<file path="src/rtl/spi_master_io.sv">
// spi_master_io: memory-mapped SPI mode-0 byte shifter for the j1 IO bus.
// The core decodes two IO addresses. One is a data register: a write starts a
// transfer and a read returns the received byte. The other is a
// control/status register. The core drives the flash pins directly and
// returns read data on a bus that the top level ORs into io_din.
module spi_master_io #(
    parameter logic [15:0] ADDR_DATA = 16'd320,
    parameter logic [15:0] ADDR_CTRL = 16'd321,
    parameter logic [7:0]  CLKDIV    = 8'd2
) (
    input  logic        clk,
    input  logic        resetq,
    input  logic        io_wr,
    input  logic        io_rd,
    input  logic [15:0] mem_addr,
    input  logic [15:0] dout,
    output logic [15:0] rd_data,
    output logic        spi_sck,
    output logic        spi_mosi,
    input  logic        spi_miso,
    output logic        spi_cs_n,
    output logic        busy
);

    typedef enum logic [1:0] {
        IDLE     = 2'd0,
        SHIFT_LO = 2'd1,
        SHIFT_HI = 2'd2
    } state_t;

    state_t      state_q, state_d;
    logic [7:0]  tx_sr_q, tx_sr_d;
    logic [7:0]  rx_sr_q, rx_sr_d;
    logic [7:0]  rx_byte_q, rx_byte_d;
    logic        cs_q, cs_d;
    logic        done_q, done_d;
    logic [2:0]  bitcnt_q, bitcnt_d;
    logic [7:0]  divcnt_q, divcnt_d;
    logic        mosi_q, mosi_d;

    logic        sel_data;
    logic        sel_ctrl;
    logic        div_last;
    logic        unused_dout_hi;

    assign sel_data       = (mem_addr == ADDR_DATA);
    assign sel_ctrl       = (mem_addr == ADDR_CTRL);
    assign div_last       = (divcnt_q == (CLKDIV - 8'd1));
    assign unused_dout_hi = ^dout[15:8];

    assign busy     = (state_q != IDLE);
    assign spi_sck  = (state_q == SHIFT_HI);
    assign spi_cs_n = ~cs_q;
    assign spi_mosi = mosi_q;

    // Next-state logic: bus decode, bit timing and shifting; completion overrides a same-cycle read clear of done
    always_comb begin
        state_d   = state_q;
        tx_sr_d   = tx_sr_q;
        rx_sr_d   = rx_sr_q;
        rx_byte_d = rx_byte_q;
        cs_d      = cs_q;
        done_d    = done_q;
        bitcnt_d  = bitcnt_q;
        divcnt_d  = divcnt_q;

        if (io_rd && sel_data) begin
            done_d = 1'b0;
        end

        case (state_q)
            IDLE: begin
                if (io_wr && sel_ctrl) begin
                    cs_d = dout[0];
                end
                if (io_wr && sel_data) begin
                    tx_sr_d  = dout[7:0];
                    bitcnt_d = 3'd0;
                    divcnt_d = 8'd0;
                    done_d   = 1'b0;
                    state_d  = SHIFT_LO;
                end
            end
            SHIFT_LO: begin
                if (div_last) begin
                    divcnt_d = 8'd0;
                    rx_sr_d  = {rx_sr_q[6:0], spi_miso};
                    state_d  = SHIFT_HI;
                end else begin
                    divcnt_d = divcnt_q + 8'd1;
                end
            end
            SHIFT_HI: begin
                if (div_last) begin
                    divcnt_d = 8'd0;
                    if (bitcnt_q == 3'd7) begin
                        rx_byte_d = rx_sr_q;
                        done_d    = 1'b1;
                        state_d   = IDLE;
                    end else begin
                        tx_sr_d  = {tx_sr_q[6:0], 1'b0};
                        bitcnt_d = bitcnt_q + 3'd1;
                        state_d  = SHIFT_LO;
                    end
                end else begin
                    divcnt_d = divcnt_q + 8'd1;
                end
            end
            default: begin
                state_d = IDLE;
            end
        endcase

        mosi_d = mosi_q;
        if (state_d != IDLE) begin
            mosi_d = tx_sr_d[7];
        end
    end

    // Read-back mux: zero unless one of our two addresses is selected
    always_comb begin
        rd_data = 16'd0;
        if (sel_data) begin
            rd_data = {8'd0, rx_byte_q};
        end else if (sel_ctrl) begin
            rd_data = {13'd0, done_q, busy, cs_q};
        end
    end

    // State registers with synchronous active-low reset that aborts any transfer
    always_ff @(posedge clk) begin
        if (!resetq) begin
            state_q   <= IDLE;
            tx_sr_q   <= 8'd0;
            rx_sr_q   <= 8'd0;
            rx_byte_q <= 8'd0;
            cs_q      <= 1'b0;
            done_q    <= 1'b0;
            bitcnt_q  <= 3'd0;
            divcnt_q  <= 8'd0;
            mosi_q    <= 1'b0;
        end else begin
            state_q   <= state_d;
            tx_sr_q   <= tx_sr_d;
            rx_sr_q   <= rx_sr_d;
            rx_byte_q <= rx_byte_d;
            cs_q      <= cs_d;
            done_q    <= done_d;
            bitcnt_q  <= bitcnt_d;
            divcnt_q  <= divcnt_d;
            mosi_q    <= mosi_d;
        end
    end

endmodule

</file>
<file path="config.mk">
export PLATFORM = ihp-sg13g2
export DESIGN_NAME = spi_master_io
export DESIGN_NICKNAME = d
export VERILOG_FILES = /design/src/rtl/spi_master_io.sv
export SDC_FILE = /design/constraint.sdc
export NUM_CORES = 1
export LEC_CHECK = 0
export ABC_AREA = 1
export BUFFER_PORTS_ARGS = -buffer_cell sg13g2_buf_2
export CELL_PAD_IN_SITES_DETAIL_PLACEMENT = 1
export CELL_PAD_IN_SITES_GLOBAL_PLACEMENT = 1
export CORE_MARGIN = 20
export CORE_UTILIZATION = 45
export DETAILED_ROUTE_END_ITERATION = 10
export PLACE_DENSITY_LB_ADDON = 0.1
export SETUP_SLACK_MARGIN = 0.15
export SLEW_MARGIN = 20
export SYNTH_ARGS = -nofsm -noshare
export SYNTH_HDL_FRONTEND = slang
export SYNTH_SLANG_ARGS = --single-unit
</file>
<file path="constraint.sdc">
create_clock -name clk -period 2.75 [get_ports clk]
set_input_delay 0.1375 -clock clk [delete_from_list [all_inputs] [get_ports clk]]
set_output_delay 0.1375 -clock clk [all_outputs]
set_load 0.03 [all_outputs]
</file>
## Word-level counts from Yosys, hierarchy flattened

Index checks and enable logic that the tools add are counted.

- Register bits after elaboration: 40
- Bits of input ports: 37
- Output and inout port bits: 20
- Word-level logic and storage cells: 59

- Add/sub/neg operators: 2
- Equal/unequal tests: 9
- Multiplexer cells: 23
- Bitwise gates (word level): 1
- Reduce and logical (&&, ||, !) cells: 14

Operator list:

| kind | count |
|---|---|
| 2-to-1 mux 8 bit | 6 |
| equality test 16 x 9 -> 1 bit, second input constant | 2 |
| one-hot mux 8 bit (2 select lines) | 2 |
| 2-to-1 mux 3 bit | 4 |
| adder 8 x 1 -> 8 bit, second input constant | 1 |
| equality test 8 x 1 -> 1 bit, second input constant | 1 |
| nonzero test 2 bit | 4 |
| 2-to-1 mux 2 bit | 3 |
| one-hot mux 2 bit (3 select lines) | 1 |
| one-hot mux 3 bit (2 select lines) | 1 |
| AND reduction 2 bit | 3 |
| 2-to-1 mux 1 bit | 5 |
| != test 2 bit, second input constant | 2 |
| AND reduction 4 bit | 1 |
| adder 3 x 1 -> 3 bit, second input constant | 1 |
| equality test 3 bit, second input constant | 1 |
| logical AND 1 bit | 3 |
| AND reduction 3 bit | 1 |
| equality test 2 x 1 -> 1 bit, second input constant | 1 |
| equality test 2 bit, second input constant | 1 |
| zero test 2 bit | 1 |
| != test 2 x 1 -> 1 bit, second input constant | 1 |
| one-hot mux 1 bit (2 select lines) | 1 |
| OR reduction 2 bit | 1 |
| inverter 1 bit | 1 |

## Longest topological paths before layout

Gate-level depths: netlist of the first run.

- Depth after elaboration: 6
- Mapped depth: 13
- Gate-level depth less buffers: 11

## Worst setup path before layout of the first run

Ideal clock, no wire load.

- Path type: register to register
- From: register state_q[1]
- To: register mosi_q, in the netlist spi_mosi
- Library setup time: 0.118 ns
- Arrival: 1.069 ns
- Data required time: 2.632 ns
- Slack: 1.563 ns
- Cell stages (with the launch flop): 11
- Path buffers: 0
- Clock period less this slack: 1.187 ns
- Path through: dfrbpq_1 -> inv_1 -> nor2_1 -> nand2_1 -> nand2b_1 -> inv_2 -> nor2_2 -> nand2_2 -> nand2_1 -> nor2_1 -> nor2_1

- Longest elaborated chain between the ends: 3
- Elaborated cells on any way between the ends: 9
- Classes of those cells: 2 x eq/ne; 5 x mux; 2 x reduce/logical

Ends and longest elaborated chain:

| item | line | text |
|---|---|---|
| from (decl) | 31 | `state_t state_q, state_d;` |
| from (signal assigned) | 143 | `state_q <= state_d;` |
| equality test 2 bit * | - |  |
| net spi_sck | 18 | `output logic spi_sck,` |
| one-hot mux 2 bit (3 select lines) | 71 | `case (state_q)` |
| nonzero test 2 bit | 115 | `if (state_d != IDLE) begin` |
| to (signal assigned) | 151 | `mosi_q <= mosi_d;` |
| to (decl) | 39 | `logic mosi_q, mosi_d;` |

Mark *: on every way through the listed nets, which the timed path passes. The rest lies on a longest branch.
A chain may end at the register's enable or synchronous reset.

## Worst setup path after layout of the first run

- From: register divcnt_q[0]
- To: register rx_byte_q[4]

- Longest elaborated chain between the ends: 2

Ends and longest elaborated chain:

| item | line | text |
|---|---|---|
| from (decl) | 38 | `logic [7:0] divcnt_q, divcnt_d;` |
| from (signal assigned) | 150 | `divcnt_q <= divcnt_d;` |
| equality test 8 x 1 -> 1 bit | 48 | `assign div_last = (divcnt_q == (CLKDIV - 8'd1));` |
| AND reduction 3 bit (no source line) | - |  |
| to (signal assigned) | 146 | `rx_byte_q <= rx_byte_d;` |
| to (decl) | 34 | `logic [7:0] rx_byte_q, rx_byte_d;` |

Every way passes these cells.

==> results of run 1 <==
-- logic make-up (layout without fill, tap and decap cells) --
| family | Yosys count | in the layout | synth area share |
|---|---|---|---|
| buf+inv | 54 | 98 | 0.0932 |
| simple gates | 118 | 118 | 0.244 |
| compound gates | 71 | 71 | 0.168 |
| other cells | 2 | 48 | 0.00364 |
| flops | 40 | 40 | 0.491 |
-- sequential cells by signal, summed over array words and instances (netlist names) --
name and cells:
divcnt_q 8, rx_byte_q 8, rx_sr_q 8, tx_sr_q 8
bitcnt_q 3, state_q 2, cs_q 1, done_q 1
spi_mosi 1
-- routing by layer --
layer / GRT usage / up-vias / wire [microns]
Metal3: 0.0955 / 15 / 3420
Metal1: - / 1075 / -
Metal5: 0 / - / 10
Metal2: 0.169 / 820 / 4420
Metal4: 0 / 4 / 71
-- stage by stage --
| stage | total power, mW | std cells |
|---|---|---|
| after global routing | 1.12 | 375 |
| after floorplan | 0.822 | 331 |
| after detailed placement | 0.840 | 366 |
| after global placement | 0.839 | 366 |
| after CTS | 1.09 | 375 |
| final | 1.08 | 375 |
-- report_power, final --
group / internal [mW] / switching, mW
clock network: 0.120 / 0.128
logic: 0.0159 / 0.0310
registers: 0.785 / 0.000000743
-- area by class of cell --
type | count | area [sq um] | share of cell area
sequential | 40 | 1960 | 0.413
tie | 48 | 348 | 0.0735
multi-input combinational | 189 | 1650 | 0.347
clock buffer | 9 | 131 | 0.0275
inverter | 39 | 223 | 0.0471
timing repair buffer | 50 | 435 | 0.0918
-- final timing paths --
check,end,slack (ns),depth (start not counted),startpoint
worst max-delay path,rx_byte_q[4]$_SDFFE_PN0P_,1.33,8,divcnt_q[0]$_SDFFE_PN0P_
worst min register to register,divcnt_q[3]$_SDFFE_PN0P_,0.29,2,divcnt_q[3]$_SDFFE_PN0P_
worst max register to register,rx_byte_q[4]$_SDFFE_PN0P_,1.33,8,divcnt_q[0]$_SDFFE_PN0P_
worst min-delay path,cs_q$_SDFFE_PN0P_,0.12,3,mem_addr[0]
-- worst reg2reg max path: stages (launching register included) --
cell	delay, ns
dfrbpq_1	0.23
nand4_1	0.16
nor2_2	0.18
nand2_2	0.09
nor2_2	0.12
buf_1	0.17
buf_1	0.19
o21ai_1	0.09
a21oi_1	0.07
-- cells in the final DEF (no fill, tap or decap) --
cell type	instances
dfrbpq_1	40
tiehi	40
buf_2	40
nand2_1	39
a21oi_1	37
inv_1	35
nor2_1	33
o21ai_1	25
nor2_2	10
nand3_1	10
nor2b_1	10
buf_1	10
buf_4	9
tielo	8
a22oi_1	6
nand2_2	5
nor3_1	4
nand2b_1	3
inv_2	3
a21oi_2	3
nand4_1	2
inv_4	1
nor2b_2	1
and2_1	1
==> run_results.csv, run 1 <==
group,metric,value,unit
placed_design,io_buffers,40,
clock_network,htreeDepth,3,
critical_path,crit_family,"simple AND/OR/NAND/NOR gates",
pwr,power.density,228,nW/um^2
placed_design,place_area,4610,sq um
floorplan,pin_count,57,
floorplan,fp-row-count,24,
grt,grt_overflow_total,0,
logic_synthesis,synth.avg_cell_area,14.0,sq um
critical_path,end_kind,"flip-flop",
drt,drtIter0Drc,64,
cells_and_area,drive_gt1_frac,0.192,
drt,vias_per_cell,5.10,
floorplan,fp.dieW,134,microns
clock_network,clock-sinks,40,
cells_and_area,final_nets,414,
critical_path,cp.required,2.85,ns
pwr,ir_drop,1.73,mV
logic_synthesis,yosysSeqAreaShare,0.491,
timing,max_freq,704,MHz
floorplan,start_util,0.470,
logic_synthesis,ys.flop_type,"dfrbpq_1",
clock_network,cts_buffers,9,
timing,fin_crit_sh,0.517,
logic_synthesis,syn_inst,285,
logic_synthesis,yosys-top-cells-area,"dfrbpq_1, a21oi_1, nand2_1",
clock_network,clk_latency,0.23,ns
grt,first_global_vias,2005,
logic_synthesis,yosys.area.top_type,"dfrbpq_1",
timing,skew,0.00735,ns
grt,grtUsageTotal,0.0638,
logic_synthesis,syn_area,3990,sq um
cells_and_area,fin_util,0.559,
hold_path,hp-class,"in -> reg",
timing,rsz0062_at_grt,"no",
floorplan,die_h,134,microns
critical_path,worst-path-buf-inv,2,
logic_synthesis,synth.distinct_cells,24,
clock_network,cts_tree,"done",
drt,drtPass1Iterations,4,
timing,fin_tns_setup,0,ns
floorplan,n_tap_cell,0,
grt,grt_pass1_wl,12600,microns
timing,hold_slack,0.123,ns
drt,vias,1914,
logic_synthesis,yosysMostFrequentCell,"dfrbpq_1",
floorplan,die_area,18000,sq um
drt,drt_wl_total,7920,microns
clock_network,post-cts-setup-buffer-count,0,
floorplan,core,8490,sq um
clock_network,cts.clk_slew.worst_paths,0.05,ns
cells_and_area,n_antenna_cell,0,
critical_path,cpPeakStageDelay,0.23,ns
clock_network,clock_path_buffers,2,
timing,final-hold-violation-count,0,
critical_path,critical_path_class,"reg -> reg",
timing,drv_slew,0,
critical_path,arrival,1.52,ns
clock_network,ctsHoldBuffers,0,
timing,worstMarginPinSlew,0.381,ns
status,status,"completed",
drt,antenna_left,0,
pwr,power.leakage,209,nW
timing,drv_fanout,0,
placed_design,place_ws,1.14,ns
timing,min_period,1.42,ns
timing,fin_ws,1.33,ns
drt,wl_per_cell,21.1,microns
critical_path,path_cells,"nand4_1, nor2_2, nand2_2, nor2_2, buf_1, buf_1, o21ai_1, a21oi_1",
cells_and_area,n_fill_cell,644,
timing,finalSetupViolations,0,
clock_network,cts-root-buf,"buf_4",
timing,slew-limit-headroom,0.848,
placed_design,gp_congestion,0.496,
logic_synthesis,synthTopCellsByCount,"dfrbpq_1, nand2_1, a21oi_1",
cells_and_area,finalInstanceArea,4740,sq um
logic_synthesis,yosysWarningCount,1,
run,maxCapViolations,0,
grt,antenna_found_initial,0,
clock_network,cts_resized,0,
grt,grt_max_degree,9,
critical_path,path_max_fanout,8,
logic_synthesis,synth_seq_cells,40,
cells_and_area,syn2layout_area_growth,18.8,%
drt,drc,0,
critical_path,cpMaxStageDelayCell,"dfrbpq_1",
placed_design,place_hpwl,6450,microns
logic_synthesis,netlist.area_leader.share,0.491,
critical_path,start_kind,"flip-flop",
Power figures use the tool's default switching activity.
==> run 2, diff against run 1 <==
--- a/config.mk
+++ b/config.mk
@@ -10,7 +10,7 @@
 export CELL_PAD_IN_SITES_DETAIL_PLACEMENT = 1
 export CELL_PAD_IN_SITES_GLOBAL_PLACEMENT = 1
 export CORE_MARGIN = 20
-export CORE_UTILIZATION = 45
+export CORE_UTILIZATION = 41
 export DETAILED_ROUTE_END_ITERATION = 10
 export PLACE_DENSITY_LB_ADDON = 0.1
 export SETUP_SLACK_MARGIN = 0.15
==> constraint.sdc (replaced) <==
create_clock -name clk -period 1.45 [get_ports clk]
set_input_delay 0.0725 -clock clk [delete_from_list [all_inputs] [get_ports clk]]
set_output_delay 0.0725 -clock clk [all_outputs]
set_load 0.03 [all_outputs]
==> run 2 against run 1 <==
Die area grew 6.8%. Design area grew 2.7%. Clock skew grew 0.00088 ns. Register-to-register slack lost 1.1 ns. Setup slack lost 1.1 ns. Worst hold slack lost 0.063 ns. First-iteration DRC count grew 7.8%. Core utilization shrank 3.5 points. Highest routed layer is now Metal4. Final cell count grew 3.2%. Combinational power grew 91%. Power grew 90%. Non-clock buffer count grew 12.
==> run_results.csv, run 2 (synthesized netlist as in run 1, its figures left out) <==
group,metric,value,unit
drt,drtPass1Iterations,4,
drt,antenna_left,0,
run,maxCapViolations,0,
drt,wl_per_cell,21.0,microns
drt,drtIter0Drc,69,
grt,antenna_found_initial,0,
clock_network,clock_path_buffers,2,
drt,metal3_length,3640,microns
grt,grtUsageTotal,0.0598,
timing,worstMarginPinSlew,0.261,ns
drt,vias_per_cell,5.19,
cells_and_area,drive_gt1_frac,0.204,
floorplan,n_tap_cell,0,
timing,final-hold-violation-count,0,
placed_design,place_hpwl,6630,microns
critical_path,start_kind,"flip-flop",
hold_path,hp-class,"in -> reg",
grt,grt_pass1_wl,13000,microns
timing,rsz0062_at_grt,"yes",
critical_path,path_max_fanout,8,
timing,max_freq,833,MHz
timing,slew-limit-headroom,0.896,
drt,drt_wl_total,8130,microns
pwr,power.leakage,254,nW
grt,grt_overflow_total,0,
cells_and_area,syn2layout_area_growth,22.0,%
timing,min_period,1.20,ns
pwr,ir_drop,5.28,mV
timing,skew,0.00823,ns
placed_design,io_buffers,40,
clock_network,clock-sinks,40,
clock_network,cts-root-buf,"buf_4",
floorplan,start_util,0.429,
clock_network,cts_buffers,9,
critical_path,end_kind,"flip-flop",
clock_network,clk_latency,0.23,ns
floorplan,fp.dieW,139,microns
drt,dr_wl_metal4,77,microns
cells_and_area,final_nets,426,
timing,drv_slew,0,
critical_path,reg2reg_depth,7,
drt,metal2Wirelength,4410,microns
timing,finalSetupViolations,0,
drt,vias,2009,
critical_path,startpoint,"divcnt_q[0]$_SDFFE_PN0P_",
critical_path,worst_r2r_endpoint,"rx_byte_q[6]$_SDFFE_PN0P_",
cells_and_area,final_common_cell,"buf_2",
cells_and_area,final_cell_mix,"buf_2, dfrbpq_1, tiehi",
critical_path,rrSetupSlack,0.25,ns
timing,fin_crit_sh,0.828,
critical_path,r2r-start,"divcnt_q[0]$_SDFFE_PN0P_",
floorplan,core,9300,sq um
floorplan,die_area,19200,sq um
placed_design,gp_congestion,0.502,
timing,drv_fanout,0,
pwr,power.density,422,nW/um^2
status,status,"completed",
drt,drc,0,
clock_network,htreeDepth,3,
timing,fin_tns_setup,0,ns
critical_path,critical_path_class,"reg -> reg",
critical_path,arrival,1.31,ns
cells_and_area,n_antenna_cell,0,
floorplan,fp-row-count,25,
pwr,total_power,2.06,mW
critical_path,cp.required,1.56,ns
grt,first_global_vias,2158,
grt,grt_max_degree,9,
clock_network,cts_tree,"done",
clock_network,cts.clk_slew.worst_paths,0.04,ns
critical_path,crit_end,"rx_byte_q[6]$_SDFFE_PN0P_",
floorplan,die_h,139,microns
floorplan,pin_count,57,
==> run 2: cell types whose count changed in the layout (fill, tap and decap cells not counted), sizes merged <==
cell	before	now
buf	59	71
==> run 2: area by class of cell <==
class,instances,area (sq um)
Clock buffer,9,131
Multi-Input combinational cell,189,1660
Timing Repair Buffer,62,550
Fill cell,688,4430
Tie cell,48,348
Inverter,39,223
Sequential cell,40,1960
==> run 2: metal layers <==
metal / vias to the layer above / part of all wire / track usage
Metal5: - / 0 / 0
Metal4: 0 / 0.0095 / 0
Metal3: 20 / 0.45 / 0.0943
Metal2: 889 / 0.54 / 0.152
Metal1: 1100 / - / -
==> run 2: stage by stage <==
step	instances	hold slack (ns)	cell area (sq um)	setup WS [ns]	util
finish	387	0.0606	4870	0.250	0.524
global route	387	0.0535	4870	0.139	0.524
CTS	382	0.0530	4800	0.159	0.516
detailed placement	373	0.277	4670	0.153	0.502
global placement	373	0.274	4670	0.155	0.502
floorplan	331	0.160	4330	0.263	-
==> run 2: worst max-delay path: stages, from the launching register on <==
cell	delay [ns]
dfrbpq_1	0.23
nand4_1	0.16
nor2_2	0.16
nand2_2	0.09
nor2_2	0.14
buf_4	0.16
buf_1	0.09
a21oi_1	0.06
==> run 2: power breakdown <==
part	switching [mW]	total, mW	internal (mW)
logic	0.0591	0.0897	0.0306
registers	0.00000141	1.49	1.49
clock network	0.250	0.478	0.228
==> run 2: repair_timing <==
action,CTS,global route
hold endpoints to repair,0,0
setup buffers,0,5
endpoints found under the setup margin,0,17
resized for setup,0,7
hold buffers,0,0
==> run 2: worst min path at each step <==
stage | startpoint | endpoint | slack (ns) | depth (start not counted)
finish | dout[0] | tx_sr_q[0]$_SDFFE_PN0P_ | 0.06 | 3
CTS | dout[0] | tx_sr_q[0]$_SDFFE_PN0P_ | 0.05 | 3
detailed placement | divcnt_q[3]$_SDFFE_PN0P_ | divcnt_q[3]$_SDFFE_PN0P_ | 0.28 | 2
global placement | bitcnt_q[1]$_SDFFE_PN0P_ | bitcnt_q[1]$_SDFFE_PN0P_ | 0.27 | 2
global route | dout[0] | tx_sr_q[0]$_SDFFE_PN0P_ | 0.05 | 3
floorplan | resetq | cs_q$_SDFFE_PN0P_ | 0.16 | 2
==> run 3, diff against run 2 <==
--- a/config.mk
+++ b/config.mk
@@ -5,12 +5,12 @@
 export SDC_FILE = /design/constraint.sdc
 export NUM_CORES = 1
 export LEC_CHECK = 0
-export ABC_AREA = 1
+export ABC_AREA = 0
 export BUFFER_PORTS_ARGS = -buffer_cell sg13g2_buf_2
 export CELL_PAD_IN_SITES_DETAIL_PLACEMENT = 1
 export CELL_PAD_IN_SITES_GLOBAL_PLACEMENT = 1
 export CORE_MARGIN = 20
-export CORE_UTILIZATION = 41
+export CORE_UTILIZATION = 38
 export DETAILED_ROUTE_END_ITERATION = 10
 export PLACE_DENSITY_LB_ADDON = 0.1
 export SETUP_SLACK_MARGIN = 0.15
==> constraint.sdc (replaced) <==
create_clock -name clk -period 1.09 [get_ports clk]
set_input_delay 0.0545 -clock clk [delete_from_list [all_inputs] [get_ports clk]]
set_output_delay 0.0545 -clock clk [all_outputs]
set_load 0.03 [all_outputs]
==> run 3 against run 2 <==
Core utilization is 10 points higher. Clock skew hardly changed. Die area rose by 1.9%. Worst hold slack lost 0.021 ns. Largest cell class unchanged. Global-route usage rose by 0.47 points. The flow now finishes with violations (setup timing). Sequential share of layout area fell by 6.7 points.
==> run_results.csv, run 3 <==
group,metric,value,unit
status,status,"finished, violations left",
status,violations,"setup timing",
cells_and_area,final_common_cell,"buf_1",
critical_path,path_cells,"or4_1, or4_1, nor3_2, nor2_2, buf_1, or4_1, a21oi_2",
cells_and_area,final_cell_mix,"buf_1, buf_2, tiehi",
floorplan,fp.dieW,140,microns
grt,use_metal3,0.104,
floorplan,fp-row-count,25,
grt,grtUsageTotal,0.0646,
floorplan,core,9390,sq um
placed_design,io_buffers,40,
grt,grt_max_degree,9,
timing,skew,0.00848,ns
cells_and_area,drive_gt1_frac,0.319,
cells_and_area,fin_util,0.624,
timing,drv_fanout,0,
drt,drc,0,
pwr,power.density,488,nW/um^2
logic_synthesis,yosysSeqAreaShare,0.516,
clock_network,clk_latency,0.23,ns
floorplan,die_h,140,microns
logic_synthesis,synthTopCellsByCount,"dfrbpq_1, a21oi_1, nand2_1",
cells_and_area,multiInputGateArea,1790,sq um
critical_path,critPathMostFrequentCell,"or4_1",
grt,grt.busiest_layer,"Metal2",
floorplan,pin_count,57,
critical_path,cpMaxStageDelayCell,"or4_1",
critical_path,end_kind,"flip-flop",
clock_network,cts.clk_slew.worst_paths,0.05,ns
timing,fin_ws,-0.158,ns
critical_path,cpPeakStageDelay,0.24,ns
pwr,p_seq_frac,0.692,
hold_path,hp-class,"in -> reg",
pwr,pwr-share-comb,0.045,
placed_design,place_area,4780,sq um
drt,vias_per_cell,5.23,
logic_synthesis,synth.distinct_cells,26,
drt,drt_wl_total,9980,microns
grt,grt_use_metal2,0.161,
grt,antenna_found_initial,0,
critical_path,start_kind,"flip-flop",
drt,vias,2128,
critical_path,path_max_fanout,4,
pwr,switchingPower,451,uW
timing,max_freq,801,MHz
critical_path,startpoint,"divcnt_q[4]$_SDFFE_PN0P_",
placed_design,place_hpwl,6810,microns
cells_and_area,regArea,1970,sq um
grt,grt_overflow_total,0,
drt,wl_per_cell,24.5,microns
logic_synthesis,yosys-top-cells-area,"dfrbpq_1, a21oi_1, mux2_1",
logic_synthesis,yosysMostFrequentCell,"dfrbpq_1",
timing,worstMarginPinSlew,0.250,ns
critical_path,worst-path-buf-inv,1,
clock_network,cts_tree,"done",
timing,fin_crit_sh,1.15,
logic_synthesis,synth_seq_cells,40,
clock_network,htreeDepth,3,
cells_and_area,finalInstanceArea,5860,sq um
drt,drtPass1Iterations,4,
critical_path,crit_family,"simple AND/OR/NAND/NOR gates",
cells_and_area,final_cells,407,
critical_path,r2r-start,"divcnt_q[4]$_SDFFE_PN0P_",
critical_path,critical_path_class,"reg -> reg",
timing,slew-limit-headroom,0.900,
pwr,power_switching_share,0.158,
drt,antenna_left,0,
critical_path,arrival,1.36,ns
cells_and_area,n_fill_cell,642,
cells_and_area,syn2layout_area_growth,54.4,%
logic_synthesis,syn_area,3800,sq um
cells_and_area,final_nets,439,
floorplan,n_tap_cell,0,
cells_and_area,n_antenna_cell,0,
timing,rsz0062_at_grt,"yes",
grt,grt_use_metal4,0,
drt,drtIter0Drc,119,
placed_design,gp_congestion,0.543,
clock_network,clock-sinks,40,
logic_synthesis,yosysWarningCount,1,
hold_path,worstHoldStart,"resetq",
grt,grt_pass1_wl,13900,microns
timing,finalSetupViolations,37,
timing,hold_slack,0.0396,ns
timing,min_period,1.25,ns
logic_synthesis,yosys.area.top_type,"dfrbpq_1",
clock_network,cts-root-buf,"buf_4",
clock_network,clock_path_buffers,2,
run,maxCapViolations,0,
timing,final-hold-violation-count,0,
placed_design,placedCellCount,351,
floorplan,die_area,19600,sq um
grt,first_global_vias,2135,
pwr,p_int,2.41,mW
critical_path,cp.required,1.20,ns
logic_synthesis,ys.flop_type,"dfrbpq_1",
floorplan,start_util,0.404,
pwr,power.leakage,216,nW
clock_network,cts_buffers,9,
pwr,power.share.clock,0.263,
logic_synthesis,netlist.area_leader.share,0.516,
timing,drv_slew,0,
logic_synthesis,synth.avg_cell_area,16.0,sq um
pwr,ir_drop,8.94,mV
logic_synthesis,syn_inst,237,
==> run 3: power groups by stage <==
stage / Clock, mW / Sequential [mW] / Combinational, mW
final: 0.752 / 1.98 / 0.129
after global routing: 0.832 / 1.97 / 0.140
after CTS: 0.773 / 1.98 / 0.111
after detailed placement: 0 / 2.01 / 0.103
after global placement: 0 / 2.01 / 0.101
after floorplan: 0 / 2.01 / 0.0543
==> run 3: path summary, 6_finish.rpt <==
check / slack [ns] / end / cells after the start
hold reg to reg: 0.30 / tx_sr_q[4]$_SDFFE_PN0P_ / 2
setup reg to reg: -0.16 / bitcnt_q[1]$_SDFFE_PN0P_ / 7
hold / removal: 0.04 / cs_q$_SDFFE_PN0P_ / 2
setup / recovery: -0.16 / bitcnt_q[1]$_SDFFE_PN0P_ / 7
==> run 3: final cells by class <==
type	count	share of cell area
flip-flops and latches	40	0.335
inverters	12	0.0136
clock buffers	16	0.0310
tie cells	48	0.0594
repair buffers	126	0.255
multi-input cells	165	0.305
==> run 3: cell families (layout without fill, tap and decap cells) <==
family | count (synthesis) | after routing | share of synthesized area
compound gates | 44 | 44 | 0.113
simple gates | 109 | 109 | 0.255
other cells | 2 | 48 | 0.00382
buf+inv | 30 | 154 | 0.0549
flops | 40 | 40 | 0.516
mux | 12 | 12 | 0.0573
==> run 3: stage by stage <==
step           TNS, ns  total power [mW]  setup slack (ns)
3_3_place_gp     -3.21              2.11            -0.166
5_1_grt          -5.58              2.95            -0.215
2_1_floorplan   -0.773              2.06            -0.109
3_5_place_dp     -4.66              2.11            -0.202
4_1_cts          -1.94              2.86            -0.128
6_report         -3.14              2.86            -0.158
==> run 3: worst register-to-register path: stages, from the launching register on <==
cell and delay [ns]:
dfrbpq_1 0.18, or4_1 0.24, or4_1 0.19, nor3_2 0.11, nor2_2 0.08, buf_1 0.08
or4_1 0.17, a21oi_2 0.08
==> run 3: layer usage <==
layer | wire length, microns | vias to the layer above
Metal1 | - | 1129
Metal2 | 5560 | 969
Metal3 | 4250 | 30
Metal4 | 166 | 0
Metal5 | 0 | -
==> run 3: repair_timing <==
action / 4_1_cts / 5_1_grt
resized for setup: 39 / 62
endpoints found under the setup margin: 49 / 50
setup buffers: 17 / 22
hold endpoints to repair: 1 / 0
pin swaps: 16 / 20
hold buffers: 1 / 0
